### src/rtl/interleaver_commutator_if.sv
// Byte-stream and branch-bank bundle for the interleaver commutator.
//
// Handshake: in_valid qualifies in_data in the cycle it is high; there is no
// ready, so every valid byte is taken. out_valid qualifies out_data/out_sync
// for exactly one cycle per processed byte, again without backpressure.
// buf_en is a one-hot shift strobe to the branch buffers. branch_data is the
// byte they shift in. branch_out is what they present at their tails.
interface interleaver_commutator_if #(
  parameter int BRANCHES = 12
) ();
  logic                  in_valid;
  logic [7:0]            in_data;
  logic [BRANCHES-1:0]   buf_en;
  logic [7:0]            branch_data;
  logic [8*BRANCHES-1:0] branch_out;
  logic                  out_valid;
  logic [7:0]            out_data;
  logic                  out_sync;

  // Source side: transport-stream feeder plus the branch buffer bank.
  modport master (
    output in_valid, in_data, branch_out,
    input  buf_en, branch_data, out_valid, out_data, out_sync
  );

  // Commutator side.
  modport slave (
    input  in_valid, in_data, branch_out,
    output buf_en, branch_data, out_valid, out_data, out_sync
  );
endinterface

### src/rtl/interleaver_commutator.sv
// Input/output commutator with sync-alignment control for a 12-branch
// convolutional byte interleaver. The block hunts for sync bytes and aligns
// so that each sync byte lands on branch 0. It then steers every accepted
// byte into one branch with a one-hot shift enable. It also registers the
// byte leaving that same branch as the interleaved output.
module interleaver_commutator #(
  parameter int         BRANCHES  = 12,
  parameter int         PKT_LEN   = 204,   // must equal BRANCHES*17
  parameter logic [7:0] SYNC_BYTE = 8'h47,
  parameter logic [7:0] SYNC_INV  = 8'hB8,
  parameter int         LOCK_CNT  = 2,
  parameter int         MISS_CNT  = 3
) (
  input  logic                     clk,
  input  logic                     reset,      // asynchronous, active low
  interleaver_commutator_if.slave  bus,
  output logic                     locked,
  output logic [1:0]               state_dbg
);

  localparam int BW = $clog2(BRANCHES);
  localparam int PW = $clog2(PKT_LEN);
  localparam int GW = $clog2(LOCK_CNT + 1);
  localparam int MW = $clog2(MISS_CNT + 1);

  localparam logic [BW-1:0] BR_LAST   = BW'(BRANCHES - 1);
  localparam logic [PW-1:0] PKT_LAST  = PW'(PKT_LEN - 1);
  localparam logic [GW-1:0] GOOD_LOCK = GW'(LOCK_CNT);
  localparam logic [MW-1:0] MISS_LAST = MW'(MISS_CNT - 1);

  typedef enum logic [1:0] {
    HUNT   = 2'd0,
    VERIFY = 2'd1,
    LOCKED = 2'd2
  } state_t;

  state_t        state_q, state_d;
  logic [BW-1:0] br_q, br_d, br_next;
  logic [PW-1:0] pkt_q, pkt_d, pkt_next;
  logic [GW-1:0] good_q, good_d;
  logic [MW-1:0] miss_q, miss_d;
  logic          is_sync;
  logic          pkt_zero;
  logic          accept;      // this byte is steered and produces an output
  logic [7:0]    tail_byte;
  logic [7:0]    out_byte;

  assign is_sync         = (bus.in_data == SYNC_BYTE) || (bus.in_data == SYNC_INV);
  assign pkt_zero        = (pkt_q == '0);
  assign br_next         = (br_q == BR_LAST) ? '0 : br_q + BW'(1);
  assign pkt_next        = (pkt_q == PKT_LAST) ? '0 : pkt_q + PW'(1);
  assign bus.branch_data = bus.in_data;
  assign state_dbg       = state_q;

  // State and alignment counters; everything holds while in_valid is low.
  always_ff @(posedge clk or negedge reset) begin
    if (!reset) begin
      state_q <= HUNT;
      br_q    <= '0;
      pkt_q   <= '0;
      good_q  <= '0;
      miss_q  <= '0;
    end else begin
      state_q <= state_d;
      br_q    <= br_d;
      pkt_q   <= pkt_d;
      good_q  <= good_d;
      miss_q  <= miss_d;
    end
  end

  // Next-state logic for sync hunt, verification and lock maintenance.
  // good counts the syncs seen since HUNT, including the one that left HUNT.
  // Lock is taken on the next sync after LOCK_CNT verified syncs.
  // br_q stays at 0 outside LOCKED, so the locking byte goes to branch 0.
  always_comb begin
    state_d = state_q;
    br_d    = br_q;
    pkt_d   = pkt_q;
    good_d  = good_q;
    miss_d  = miss_q;
    accept  = 1'b0;
    if (bus.in_valid) begin
      case (state_q)
        HUNT: begin
          if (is_sync) begin
            state_d = VERIFY;
            pkt_d   = PW'(1);
            good_d  = GW'(1);
          end
        end
        VERIFY: begin
          pkt_d = pkt_next;
          if (pkt_zero) begin
            if (is_sync) begin
              if (good_q == GOOD_LOCK) begin
                state_d = LOCKED;
                accept  = 1'b1;
                br_d    = br_next;
                good_d  = '0;
                miss_d  = '0;
              end else begin
                good_d = good_q + GW'(1);
              end
            end else begin
              state_d = HUNT;
              pkt_d   = '0;
              good_d  = '0;
            end
          end
        end
        LOCKED: begin
          accept = 1'b1;
          pkt_d  = pkt_next;
          br_d   = br_next;
          if (pkt_zero) begin
            if (is_sync) begin
              miss_d = '0;
            end else if (miss_q == MISS_LAST) begin
              // The last missed sync is dropped; counters restart for hunting.
              state_d = HUNT;
              accept  = 1'b0;
              pkt_d   = '0;
              br_d    = '0;
              miss_d  = '0;
            end else begin
              miss_d = miss_q + MW'(1);
            end
          end
        end
        default: begin
          state_d = HUNT;
          br_d    = '0;
          pkt_d   = '0;
          good_d  = '0;
          miss_d  = '0;
        end
      endcase
    end
  end

  // One-hot shift strobe for the accepted byte. Branch 0 has no buffer.
  always_comb begin
    bus.buf_en = '0;
    for (int j = 1; j < BRANCHES; j++) begin
      bus.buf_en[j] = accept && (br_q == BW'(j));
    end
  end

  // Select the byte leaving the active branch. Branch 0 is zero delay, so
  // its slot in branch_out is replaced by the live input byte.
  always_comb begin
    tail_byte = '0;
    for (int j = 0; j < BRANCHES; j++) begin
      if (br_q == BW'(j)) begin
        tail_byte = bus.branch_out[8*j +: 8];
      end
    end
    out_byte = (br_q == '0) ? bus.in_data : tail_byte;
  end

  // Registered output stream and lock flag, one cycle after the accepted byte.
  always_ff @(posedge clk or negedge reset) begin
    if (!reset) begin
      bus.out_valid <= 1'b0;
      bus.out_data  <= '0;
      bus.out_sync  <= 1'b0;
      locked        <= 1'b0;
    end else begin
      bus.out_valid <= accept;
      bus.out_sync  <= accept && pkt_zero;
      if (accept) begin
        bus.out_data <= out_byte;
      end
      locked <= (state_d == LOCKED);
    end
  end

endmodule

### src/flat_wrapper.sv
// flat-port wrapper written by rule: the top's interface ports become plain ports
module interleaver_commutator_flat 
#(
  parameter int         BRANCHES  = 12,
  parameter int         PKT_LEN   = 204,                            
  parameter logic [7:0] SYNC_BYTE = 8'h47,
  parameter logic [7:0] SYNC_INV  = 8'hB8,
  parameter int         LOCK_CNT  = 2,
  parameter int         MISS_CNT  = 3
)
  (clk, reset, locked, state_dbg, bus_in_valid, bus_in_data, bus_branch_out, bus_buf_en, bus_branch_data, bus_out_valid, bus_out_data, bus_out_sync);
  interleaver_commutator_if #(.BRANCHES(BRANCHES)) bus_i ();
  input  logic clk;
  input  logic reset;
  output logic locked;
  output logic [1:0] state_dbg;
  input wire logic [$bits(bus_i.in_valid)-1:0] bus_in_valid;
  input wire logic [$bits(bus_i.in_data)-1:0] bus_in_data;
  input wire logic [$bits(bus_i.branch_out)-1:0] bus_branch_out;
  output wire logic [$bits(bus_i.buf_en)-1:0] bus_buf_en;
  output wire logic [$bits(bus_i.branch_data)-1:0] bus_branch_data;
  output wire logic [$bits(bus_i.out_valid)-1:0] bus_out_valid;
  output wire logic [$bits(bus_i.out_data)-1:0] bus_out_data;
  output wire logic [$bits(bus_i.out_sync)-1:0] bus_out_sync;
  assign bus_i.in_valid = bus_in_valid;
  assign bus_i.in_data = bus_in_data;
  assign bus_i.branch_out = bus_branch_out;
  assign bus_buf_en = bus_i.buf_en;
  assign bus_branch_data = bus_i.branch_data;
  assign bus_out_valid = bus_i.out_valid;
  assign bus_out_data = bus_i.out_data;
  assign bus_out_sync = bus_i.out_sync;
  interleaver_commutator #(.BRANCHES(BRANCHES), .PKT_LEN(PKT_LEN), .SYNC_BYTE(SYNC_BYTE), .SYNC_INV(SYNC_INV), .LOCK_CNT(LOCK_CNT), .MISS_CNT(MISS_CNT)) u_core (.clk(clk), .reset(reset), .bus(bus_i), .locked(locked), .state_dbg(state_dbg));
endmodule
### config.mk
export PLATFORM = ihp-sg13g2
export DESIGN_NAME = interleaver_commutator_flat
export DESIGN_NICKNAME = d
export VERILOG_FILES = /design/src/rtl/interleaver_commutator_if.sv /design/src/rtl/interleaver_commutator.sv /design/src/flat_wrapper.sv
export SDC_FILE = /design/constraint.sdc
export NUM_CORES = 1
export LEC_CHECK = 0
export ABC_CLOCK_PERIOD_IN_PS = 2400
export BUFFER_PORTS_ARGS = -buffer_cell sg13g2_buf_2
export CELL_PAD_IN_SITES_DETAIL_PLACEMENT = 1
export CELL_PAD_IN_SITES_GLOBAL_PLACEMENT = 2
export CORE_MARGIN = 24
export CORE_UTILIZATION = 27
export DETAILED_ROUTE_END_ITERATION = 8
export PLACE_DENSITY = 0.92
export SYNTH_ARGS = -nofsm -noshare
export SYNTH_HDL_FRONTEND = slang
export SYNTH_SLANG_ARGS = --single-unit
### constraint.sdc
create_clock -name clk -period 2.4 [get_ports clk]
set_clock_uncertainty 0.2 [all_clocks]
set_input_delay 0.48 -clock clk [delete_from_list [all_inputs] [get_ports clk]]
set_output_delay 0.48 -clock clk [all_outputs]
set_load 0.01 [all_outputs]
; ---- Yosys cells after proc, flatten, opt, wreduce, memory -nomap -nowiden
; Index checks and enable logic that the tools add are counted.
[classes]
n_addsub = 4
n_eq_ne = 24
muxes = 57
n_bitwise = 2
reduce_logical = 20
[op_table]
columns = op, n
row1 = 8-bit two-way mux, 19
row2 = 2-bit two-way mux, 18
row3 = 4-bit two-way mux, 7
row4 = 8-bit one-hot mux with 3 select lines, 1
row5 = 2-bit one-hot mux with 3 select lines, 3
row6 = 4-bit by 3-bit == test with 1-bit output (second input constant), 4
row7 = 4-bit == test (second input constant), 4
row8 = 8-bit == test (second input constant), 2
row9 = 1-bit logical AND, 12
row10 = 4-bit one-hot mux with 3 select lines, 1
row11 = 2-bit by 1-bit inequality test with 1-bit output (second input constant), 5
row12 = 8-bit by 1-bit adder with 8-bit output (second input constant), 1
row13 = 2-bit == test (second input constant), 4
row14 = 4-bit by 2-bit == test with 1-bit output (second input constant), 2
row15 = 8-bit by 7-bit == test with 1-bit output (second input constant), 1
row16 = 8-bit logical NOT, 1
row17 = 1-bit two-way mux, 7
row18 = 6-bit AND reduction, 1
row19 = 5-bit AND reduction, 1
row20 = 2-bit by 1-bit adder with 2-bit output (second input constant), 2
row21 = 4-bit by 1-bit adder with 4-bit output (second input constant), 1
row22 = 4-bit by 1-bit == test with 1-bit output (second input constant), 1
row23 = 4-bit logical NOT, 1
row24 = 4-bit AND reduction, 1
row25 = 6 further kinds, 7
[totals]
reg_bits = 29
in_bits = 107

; ---- Logic depth before layout (Yosys ltp)
; Gate-level depths: netlist of the first run.
[depth]
word_depth = 13
mapped_depth = 8
mapped_depth_nobuf = 6

; ---- Least setup slack after synthesis of the first run
; OpenSTA, ideal clock, no wires.
[synth_path]
kind = input to output
startpoint = input bus_in_data[6]
endpoint = output bus_buf_en[2]
t_arrival_ns = 1.495
t_required_ns = 1.720
slack_ns = 0.225
stages = 6
path_buffers = 1
cell_sequence = nor2b_1 > nand4_1 > a221oi_1 > nor2_2 > buf_4 > nor4_1
[synth_between]
elab_chain_cells = 7
[synth_lines]
columns = item, line_no
row1 = from (decl), flat_wrapper.sv:18  ; input wire logic [$bits(bus_i.in_data)-1:0] bus_in_data;
row2 = 8-bit by 7-bit == test with 1-bit output / 8-bit == test (equally long branches), interleaver_commutator.sv:48  ; assign is_sync = (bus.in_data == SYNC_BYTE) || (bus.in_data == SYNC_INV);
row3 = 1-bit logical OR *, interleaver_commutator.sv:48
row4 = 1-bit two-way mux (on tied branches), "interleaver_commutator.sv:117, interleaver_commutator.sv:95"
row5 = 1-bit two-way mux (on tied branches), "interleaver_commutator.sv:116, interleaver_commutator.sv:94"
row6 = 1-bit one-hot mux with 2 select lines *, interleaver_commutator.sv:84  ; case (state_q)
row7 = 1-bit two-way mux *, interleaver_commutator.sv:83  ; if (bus.in_valid) begin
row8 = 1-bit logical AND *, interleaver_commutator.sv:146  ; bus.buf_en[j] = accept && (br_q == BW'(j));
row9 = to (decl), flat_wrapper.sv:20  ; output wire logic [$bits(bus_i.buf_en)-1:0] bus_buf_en;
; Mark *: on every way between the ends. The rest lies on a longest branch, timed or not.

; ---- Worst setup path after layout of the first run
[layout_path]
startpoint = input bus_in_data[6]
endpoint = output bus_buf_en[1]
; Same word-level chain as after synthesis.

==> key figures, run 1 <==
Status
  – Status: complete, no violations

STA
  – Worst-margin pin slew: 0.417 ns
  – Max-slew violations: 0
  – Max-slew headroom: 83.4%
  – Final setup margin: 0.113 ns
  – Max-fanout violation count: 0
  – Fin crit period: 2.29 ns
  – Fmax: 437 MHz
  – RSZ-0062 raised after global routing: no
  – Fin crit share: 95.3%
  – # setup viols final: 0
  – Setup_tns: 0 ns
  – Final Hold Fails: 0

Routing
  – Avg WL per Cell: 33.9 µm
  – DRT iter0 DRCs: 206
  – Detailed Routing Iterations Pass 1: 4
  – Final WL: 16600 µm
  – Antenna-violating nets left: 0
  – Via Count: 3027
  – Post-route DRC: 0
  – Vias per cell: 6.20

Finish
  – Inserted Diodes: 0
  – Nets: 594
  – Synthesis-to-finish area growth: 29.8%
  – Layout cell share with drive strength beyond 1: 30.3%
  – Non-filler instance count after layout: 488

Job
  – Max Cap Viol: 0

Die
  – Die Y: 178 µm
  – Initial Util: 28.1%
  – CORE AREA: 16100 µm²
  – Top-Level Pins: 140
  – Die area: 31500 µm²
  – Cell Rows: 33
  – Die W: 178 µm
  – # Taps: 0

Global routing
  – Initial antenna violation count: 0
  – Global Route Usage Sum: 7.02%
  – First-pass GRT wire length: 24300 µm
  – Largest net degree at the start of global routing: 9
  – Gr ovfl total: 0
  – Number of global-route vias before repair: 3264

Logic synthesis
  – Area share of the largest cell type after synthesis: 31.4%
  – Dominant cell type by area after synthesis: dfrbpq_1
  – Most numerous cell in the Yosys netlist: o21ai_1
  – Synth unique cells: 30
  – Syn avg cell area: 13.2 µm²
  – Synth Register Bits: 29
  – Top cells by count, synth: o21ai_1, nor2_1, dfrbpq_1, buf_1, a22oi_1
  – Synthesized netlist cell count: 343
  – Ys Warns: 1
  – Post-Synthesis Net Count: 450
  – Ys flop type: dfrbpq_1
  – Synth area leaders: dfrbpq_1, o21ai_1, mux2_1, a22oi_1, nor2_1
  – Synth Cell Area: 4530 µm²
  – Register area share after synthesis: 31.4%

CTS
  – Clock Root Buffer: buf_4
  – Max clock buf depth: 2
  – Clk pin slew, worst setup/hold paths: 0.04 ns
  – Clock Latency Late Sink: 0.23 ns
  – CTS tree: built
  – CTS buffer count: 9
  – Max H-tree Level: 3
  – Hold bufs inserted after CTS: 0
  – CTS sink cnt: 29

Placement
  – Detailed placement HPWL: 14200 µm
  – Post-place setup slack: 0.0824 ns
  – GPL Wtd Cong: 0.556
  – Inst Count DP: 476
  – IO Port Bufs: 130

Hold path
  – Hold Path Class: register to register

Worst setup path
  – Setup CP Type: input pin to primary output
  – CP Data Required Time: 1.72 ns
  – Crit-path max FO: 6
  – Arr. time, crit path: 1.61 ns
  – Critical Path Start Type: input pin
  – CP endpoint kind: primary output

Pwr
  – Leakage: 617 nW
  – Pwr dens: 418 nW/µm²
  – Worst vdd ir: 4.56 mV
layout by cell type, fill, tap and decap left out:
cell type,count
buf_2,132
o21ai_1,44
nor2_1,31
buf_1,30
dfrbpq_1,29
a22oi_1,25
a21oi_1,23
nand2_1,22
nor2b_1,21
mux2_1,18
nand3_1,16
nand2b_1,15
and2_1,12
inv_1,10
buf_4,9
nor3_1,8
nand4_1,7
a21o_1,6
nand3b_1,5
a221oi_1,4
nor4_1,4
nor4_2,3
and3_1,3
mux4_1,3
nor2b_2,2
or2_1,2
nor2_2,1
inv_2,1
and4_1,1
tielo,1
final cells by class:
class	count	area, µm²
tie cells	1	7.26
clock inverters	3	16.3
fillers	1246	10200
inverters	8	45.4
repair buffers	162	1420
clock buffers	9	131
flip-flops and latches	29	1420
multi-input cells	276	2850
state kept, by name, indices dropped and copies added, names as in the netlist:
signal	flops
u_core.bus.out_data	8
u_core.pkt_q	8
u_core.br_q	4
u_core.good_q	2
u_core.miss_q	2
u_core.state_dbg	2
u_core.bus.out_sync	1
u_core.bus.out_valid	1
u_core.locked	1
cell families after synthesis:
kind of cell	Yosys count	share of synthesized area (%)
AND/OR/NAND/NOR	153	30.5
other	1	0.160
flip-flops	29	31.4
buffers and inverters	37	5.89
multiplexers	21	9.73
AO/OA/AOI/OAI	102	22.4
final timing paths:
path	start	end	slack, ns	cells past startpoint
min in group asynchronous	reset	u_core.pkt_q[0]$_DFFE_PN0P_	0.24	1
max in group asynchronous	reset	u_core.bus.out_data[4]$_DFFE_PN0P_	1.29	3
worst max register to register	u_core.pkt_q[0]$_DFFE_PN0P_	u_core.bus.out_data[0]$_DFFE_PN0P_	0.49	9
worst min register to register	u_core.good_q[1]$_DFFE_PN0P_	u_core.good_q[1]$_DFFE_PN0P_	0.10	1
worst min-delay path	u_core.good_q[1]$_DFFE_PN0P_	u_core.good_q[1]$_DFFE_PN0P_	0.10	1
worst max-delay path	bus_in_data[6]	bus_buf_en[1]	0.11	8
layer usage:
layer   wire, µm  global-route usage (%)  vias up
Metal5         0                       0        -
Metal4       574                   0.288        0
Metal3      6860                    10.2       57
Metal2      9120                    18.6     1427
Metal1         -                       -     1543
power breakdown:
part	switching, mW	internal (mW)
registers	0.0932	0.849
logic	0.709	0.538
clock network	0.127	0.141
metrics by stage:
step	hold WS (ns)	util [%]	power [mW]	cell area, µm²
CTS	0.114	36.5	2.46	5870
floorplan	0.0705	-	1.77	4530
finish	0.103	36.5	2.46	5880
detailed placement	0.0987	35.6	2.19	5730
global route	0.138	36.5	2.63	5880
global placement	0.0871	35.6	2.16	5730
timing repair:
item,in CTS,in global routing
setup endpoints to repair,0,1
gates resized for setup,0,1
setup buffers,0,0
worst max-delay path, stage by stage:
cell	delay, ns
buf_2	0.07
nor2b_1	0.11
nand4_1	0.19
a221oi_1	0.19
buf_2	0.16
o21ai_1	0.15
nor3_1	0.13
buf_2	0.12
(Power assumes the default switching activity.)
==> inputs of run 2 (changes only) <==
ABC_CLOCK_PERIOD_IN_PS = 2000   (was 2400)
CORE_UTILIZATION = 25   (was 27)
PLACE_DENSITY = 0.9   (was 0.92)
clock period = 2 ns   (was 2.4 ns; I/O delays follow)
==> key figures, run 2 (synthesized netlist as in run 1, its figures left out) <==
CTS
  – Max H-tree Level: 3 (unchanged)
  – CTS sink cnt: 29 (unchanged)
  – Clock Root Buffer: buf_4
  – Clock Latency Late Sink: 0.22 ns (about the same)
  – Clk pin slew, worst setup/hold paths: 0.04 ns (about the same)
  – Max clock buf depth: 2 (unchanged)
  – CTS buffer count: 9 (unchanged)
  – Hold bufs inserted after CTS: 0 (unchanged)
  – CTS tree: built

Status
  – Failing checks: setup timing
  – Status: finished with violations

Worst setup path
  – Critical Path Start Type: register
  – CP Data Required Time: 1.40 ns (-0.32 ns)
  – Crit-path max FO: 5 (-1)
  – Setup CP Type: register to primary output
  – Arr. time, crit path: 1.48 ns (-0.13 ns)
  – CP endpoint kind: primary output

Finish
  – Largest registers: u_core.bus.out_data: 8 flops, u_core.pkt_q: 8 flops, u_core.br_q: 4 flops
  – Layout cell share with drive strength beyond 1: 31.5% (+1.2 points)
  – Fin util: 35.9% (-0.64 points)
  – Nets: 629 (+5.9%)
  – Fill cells: 1370 (+10%)
  – Multi-input logic area: 2880 µm² (+1.0%)
  – Non-filler instance count after layout: 523 (+7.2%)
  – Most frequent cells in the layout: buf_2, buf_1, o21ai_1
  – Inserted Diodes: 0 (unchanged)
  – FF/Latch Area: 1430 µm² (+0.77%)
  – Synthesis-to-finish area growth: 36.8%
  – Most common cell after layout, fill and taps aside: buf_2

Die
  – Die Y: 183 µm (+2.9%)
  – Die W: 183 µm (+2.9%)
  – Initial Util: 26.2% (-1.9 points)
  – Cell Rows: 34 (+3.0%)
  – # Taps: 0 (unchanged)
  – Top-Level Pins: 140 (unchanged)
  – CORE AREA: 17300 µm² (+7.2%)
  – Die area: 33400 µm² (+5.8%)

Routing
  – Metal2 WL: 9100 µm (-0.22%)
  – DRT iter0 DRCs: 179 (-13%)
  – Via Count: 3133 (+3.5%)
  – Final WL: 16900 µm (+1.9%)
  – Detailed Routing Iterations Pass 1: 4 (unchanged)
  – Vias per cell: 5.99 (-3.4%)
  – Metal3 wire len: 7240 µm (+5.6%)
  – Antenna-violating nets left: 0 (unchanged)
  – Avg WL per Cell: 32.3 µm (-4.9%)
  – Metal4 wire len: 524 µm (-8.7%)
  – Post-route DRC: 0 (unchanged)

Placement
  – Inst Count DP: 505 (+6.1%)
  – GPL Wtd Cong: 0.585 (+5.2%)
  – Detailed placement HPWL: 14600 µm (+3.0%)
  – IO Port Bufs: 130 (unchanged)

Hold path
  – Hold Path Class: register to register

Global routing
  – First-pass GRT wire length: 24400 µm (+0.59%)
  – Global Route Usage Sum: 6.61% (-0.41 points)
  – Number of global-route vias before repair: 3385 (+3.7%)
  – Initial antenna violation count: 0 (unchanged)
  – Largest net degree at the start of global routing: 9 (unchanged)
  – Gr ovfl total: 0 (unchanged)

STA
  – Max-fanout violation count: 0 (unchanged)
  – Max-slew violations: 0 (unchanged)
  – Final setup margin: -0.0787 ns (-0.192 ns)
  – Fmax: 481 MHz
  – Max-slew headroom: 84.9% (+1.5 points)
  – Worst-margin pin slew: 0.378 ns (-0.0388 ns)
  – RSZ-0062 raised after global routing: yes
  – Final Hold Fails: 0 (unchanged)
  – Fin crit share: 104%
  – Fin crit period: 2.08 ns
  – # setup viols final: 11 (+11)

Pwr
  – Worst vdd ir: 13.7 mV (+200%)
  – Pwr dens: 483 nW/µm² (+16%)
  – Leakage: 664 nW (+7.6%)

Job
  – Max Cap Viol: 0 (unchanged)
[run 2: cell types whose count changed in the layout (fill, tap and decap cells not counted)]
cell | previous run | this run
buf_1 | 30 | 61
buf_2 | 132 | 135
buf_8 | 0 | 1
dfrbpq_1 | 29 | 23
dfrbpq_2 | 0 | 6
nor2_1 | 31 | 27
nor2_2 | 1 | 5
nor2b_1 | 21 | 19
nor2b_2 | 2 | 4
nor3_1 | 8 | 7
nor3_2 | 0 | 1
[run 2: through the flow]
stage               instance area, µm²  hold slack [ns]  TNS (ns)  worst slack, ns  power [mW]
floorplan                         4530           0.0705   -0.0300          -0.0150        2.12
global placement                  5950           0.0900    -0.549          -0.0830        2.61
detailed placement                5950           0.0949    -0.914           -0.150        2.66
CTS                               6190            0.114    -0.685          -0.0884        3.00
global route                      6200            0.129     -1.99           -0.212        3.21
finish                            6200            0.106    -0.545          -0.0787        3.00
[run 2: final cells by class]
class,instances,share of cell area [%]
Clock buffer,9,2.11
Multi-Input combinational cell,276,46.4
Sequential cell,29,23.1
Inverter,8,0.732
Timing Repair Buffer,197,27.3
Clock inverter,3,0.263
Tie cell,1,0.117
[run 2: power by group]
| group | internal, mW | total, mW | switching, mW |
|---|---|---|---|
| Combinational | 0.685 | 1.56 | 0.871 |
| Clock | 0.169 | 0.318 | 0.149 |
| Sequential | 1.02 | 1.12 | 0.0999 |
[run 2: routing by layer]
metal   up-vias  track usage (%)  part of all wire (%)
Metal3       65             10.1                    43
Metal4        0           0.0535                   3.1
Metal1     1615                -                     -
Metal2     1453             17.1                    54
Metal5        -                0                     0
[run 2: worst max-delay path: stages (launching register included)]
cell,delay (ns)
dfrbpq_2,0.21
nor4_2,0.17
nand4_1,0.18
a221oi_1,0.17
buf_2,0.14
o21ai_1,0.12
buf_1,0.11
nor2_2,0.06
buf_2,0.10
[run 2: path summary, 6_finish.rpt]
| kind | from | end | slack (ns) | cells past startpoint |
|---|---|---|---|---|
| max | u_core.pkt_q[5]$_DFFE_PN0P_ | bus_buf_en[5] | -0.08 | 8 |
| min | u_core.good_q[1]$_DFFE_PN0P_ | u_core.good_q[1]$_DFFE_PN0P_ | 0.11 | 1 |
| max reg2reg | u_core.pkt_q[5]$_DFFE_PN0P_ | u_core.bus.out_data[5]$_DFFE_PN0P_ | 0.18 | 10 |
| min reg2reg | u_core.good_q[1]$_DFFE_PN0P_ | u_core.good_q[1]$_DFFE_PN0P_ | 0.11 | 1 |
| max in group asynchronous | reset | u_core.pkt_q[6]$_DFFE_PN0P_ | 1.10 | 2 |
| min in group asynchronous | reset | u_core.br_q[3]$_DFFE_PN0P_ | 0.19 | 1 |
[run 2: what timing repair did]
| item | CTS | global route |
|---|---|---|
| pin swaps | 7 | 5 |
| cloned | 0 | 0 |
| endpoints found under the setup margin | 11 | 18 |
| setup buffers | 6 | 2 |
| resized for setup | 14 | 2 |
==> inputs of run 3 (changes only) <==
CELL_PAD_IN_SITES_GLOBAL_PLACEMENT = 1   (was 2)
CORE_UTILIZATION = 27   (was 25)
PLACE_DENSITY = 0.79   (was 0.9)
==> key figures, run 3 (synthesized netlist as in run 1, its figures left out) <==
CTS
  – Clock Latency Late Sink: 0.22 ns (about the same)
  – CTS sink cnt: 29 (unchanged)
  – Max clock buf depth: 2 (unchanged)
  – Max H-tree Level: 3 (unchanged)
  – Clock Root Buffer: buf_4
  – CTS tree: built
  – Hold bufs inserted after CTS: 0 (unchanged)
  – CTS buffer count: 9 (unchanged)
  – Clk pin slew, worst setup/hold paths: 0.04 ns (about the same)

Finish
  – FF/Latch Area: 1430 µm² (unchanged)
  – Layout cell share with drive strength beyond 1: 33.0% (+1.4 points)
  – Most common cell after layout, fill and taps aside: buf_2
  – Largest registers: u_core.bus.out_data: 8 flops, u_core.pkt_q: 8 flops, u_core.br_q: 4 flops
  – Synthesis-to-finish area growth: 38.9%
  – Final Cell Area: 6300 µm² (+1.6%)
  – Most frequent cells in the layout: buf_2, buf_1, o21ai_1
  – Multi-input logic area: 2880 µm² (+0.13%)
  – Nets: 628 (-0.16%)
  – Fill cells: 1262 (-7.9%)
  – Inserted Diodes: 0 (unchanged)

Pwr
  – Leakage: 585 nW (-12%)
  – Pwr dens: 483 nW/µm² (about the same)
  – Worst vdd ir: 4.31 mV (-68%)
  – Pwr Total: 3.04 mW (+1.5%)

STA
  – Max-slew violations: 0 (unchanged)
  – Worst hold margin: 0.119 ns (+0.0123 ns)
  – # setup viols final: 11 (unchanged)
  – RSZ-0062 raised after global routing: yes
  – Fin crit period: 2.11 ns (+0.0341 ns)
  – Final setup margin: -0.113 ns (-0.0341 ns)
  – Max-fanout violation count: 0 (unchanged)
  – Final Hold Fails: 0 (unchanged)
  – Max-slew headroom: 85.4% (+0.48 points)
  – Fmax: 473 MHz (-1.6%)
  – Worst-margin pin slew: 0.366 ns (-0.0120 ns)
  – Fin crit share: 106% (+1.7 points)

Worst setup path
  – Reg2Reg Depth: 9 (-1)
  – CP Data Required Time: 1.40 ns (about the same)
  – Setup CP Type: input pin to primary output
  – CP endpoint kind: primary output
  – RR Startpoint: u_core.pkt_q[3]$_DFFE_PN0P_
  – R2r setup slk: 0.21 ns (+0.03 ns)
  – Worst Setup SP: bus_in_data[7]
  – Crit-path max FO: 5 (unchanged)
  – Arr. time, crit path: 1.51 ns (+0.03 ns)
  – Critical Path Start Type: input pin
  – RR Endpoint: u_core.bus.out_data[5]$_DFFE_PN0P_

Routing
  – Detailed Routing Iterations Pass 1: 7 (+3)
  – Final WL: 17100 µm (+1.2%)
  – Antenna-violating nets left: 0 (unchanged)
  – DRT iter0 DRCs: 203 (+13%)
  – Avg WL per Cell: 32.7 µm (+1.4%)
  – Post-route DRC: 0 (unchanged)
  – Vias per cell: 6.15 (+2.6%)
  – Via Count: 3208 (+2.4%)

Global routing
  – Largest net degree at the start of global routing: 9 (unchanged)
  – Gr ovfl total: 0 (unchanged)
  – First-pass GRT wire length: 25300 µm (+3.7%)
  – Initial antenna violation count: 0 (unchanged)
  – Number of global-route vias before repair: 3408 (+0.68%)
  – Global Route Usage Sum: 7.29% (+0.68 points)

Die
  – Top-Level Pins: 140 (unchanged)
  – Die Y: 178 µm (-2.8%)
  – Cell Rows: 33 (-2.9%)
  – CORE AREA: 16100 µm² (-6.8%)
  – Die area: 31500 µm² (-5.5%)
  – # Taps: 0 (unchanged)
  – Initial Util: 28.1% (+1.9 points)
  – Die W: 178 µm (-2.8%)

Placement
  – Post-DP Area: 5920 µm² (-0.52%)
  – IO Port Bufs: 130 (unchanged)
  – GPL Wtd Cong: 0.547 (-6.5%)
  – Detailed placement HPWL: 14500 µm (-0.80%)

Hold path
  – WHS Path Cells: 1 (unchanged)
  – Hold Crit Endpoint: u_core.good_q[1]$_DFFE_PN0P_
  – Hold path start: u_core.good_q[1]$_DFFE_PN0P_
  – Hold Path Class: register to register

Status
  – Status: finished with violations
  – Failing checks: setup timing

Job
  – Max Cap Viol: 0 (unchanged)
## run 3: cell types whose count changed in the layout (fill, tap and decap cells not counted)
cell     change
nor2b_2      +2
buf_8        +3
nor2b_1      -2
buf_1        -9
buf_16       +1
nor4_1       -1
nor4_2       +1
nor2_2       -4
nor2_1       +4
buf_2        +3
buf_4        +1
## run 3: final cells by class
| type | instances | area share, % |
|---|---|---|
| Clock buffer | 9 | 2.07 |
| Clock inverter | 3 | 0.259 |
| Sequential cell | 29 | 22.7 |
| Multi-Input combinational cell | 276 | 45.8 |
| Inverter | 8 | 0.720 |
| Timing Repair Buffer | 196 | 28.3 |
| Tie cell | 1 | 0.115 |
## run 3: metrics by stage
step,setup TNS (ns),worst slack (ns),utilization (%),instances
6_report,-0.673,-0.113,39.1,522
5_1_grt,-2.03,-0.235,39.1,522
4_1_cts,-0.701,-0.120,39.0,522
3_5_place_dp,-1.15,-0.157,36.8,500
3_3_place_gp,-0.879,-0.130,36.8,500
2_1_floorplan,-0.0300,-0.0150,-,343
## run 3: report_power, final
part	total [mW]	switching (mW)	internal [mW]
Combinational	1.61	0.900	0.705
Clock	0.315	0.146	0.169
Sequential	1.12	0.0979	1.02
## run 3: metal layers
metal / GRT usage (%) / routed length (µm)
Metal2: 20.0 / 9840
Metal3: 10.3 / 6690
Metal4: 0 / 541
Metal5: 0 / 0
## run 3: what timing repair did
action	CTS	global route
pin swaps	12	6
hold endpoints to repair	0	0
setup buffers	10	0
setup endpoints to repair	11	11
resized for setup	17	4
gates cloned	0	0
## run 3: how the worst max path moves through the flow
stage / end / slack [ns]
5_1_grt: bus_buf_en[8] / -0.24
2_1_floorplan: bus_buf_en[2] / -0.02
3_5_place_dp: bus_buf_en[3] / -0.16
4_1_cts: bus_buf_en[8] / -0.12
3_3_place_gp: bus_buf_en[8] / -0.13
6_report: bus_buf_en[8] / -0.11
## run 3: worst max-delay path, stage by stage
cell and delay (ns):
buf_16 0.05, nor2b_2 0.09, nand4_1 0.14, buf_2 0.12, a221oi_1 0.14, buf_2 0.14, buf_1 0.08, o21ai_1 0.11
nor3_1 0.13, buf_2 0.12
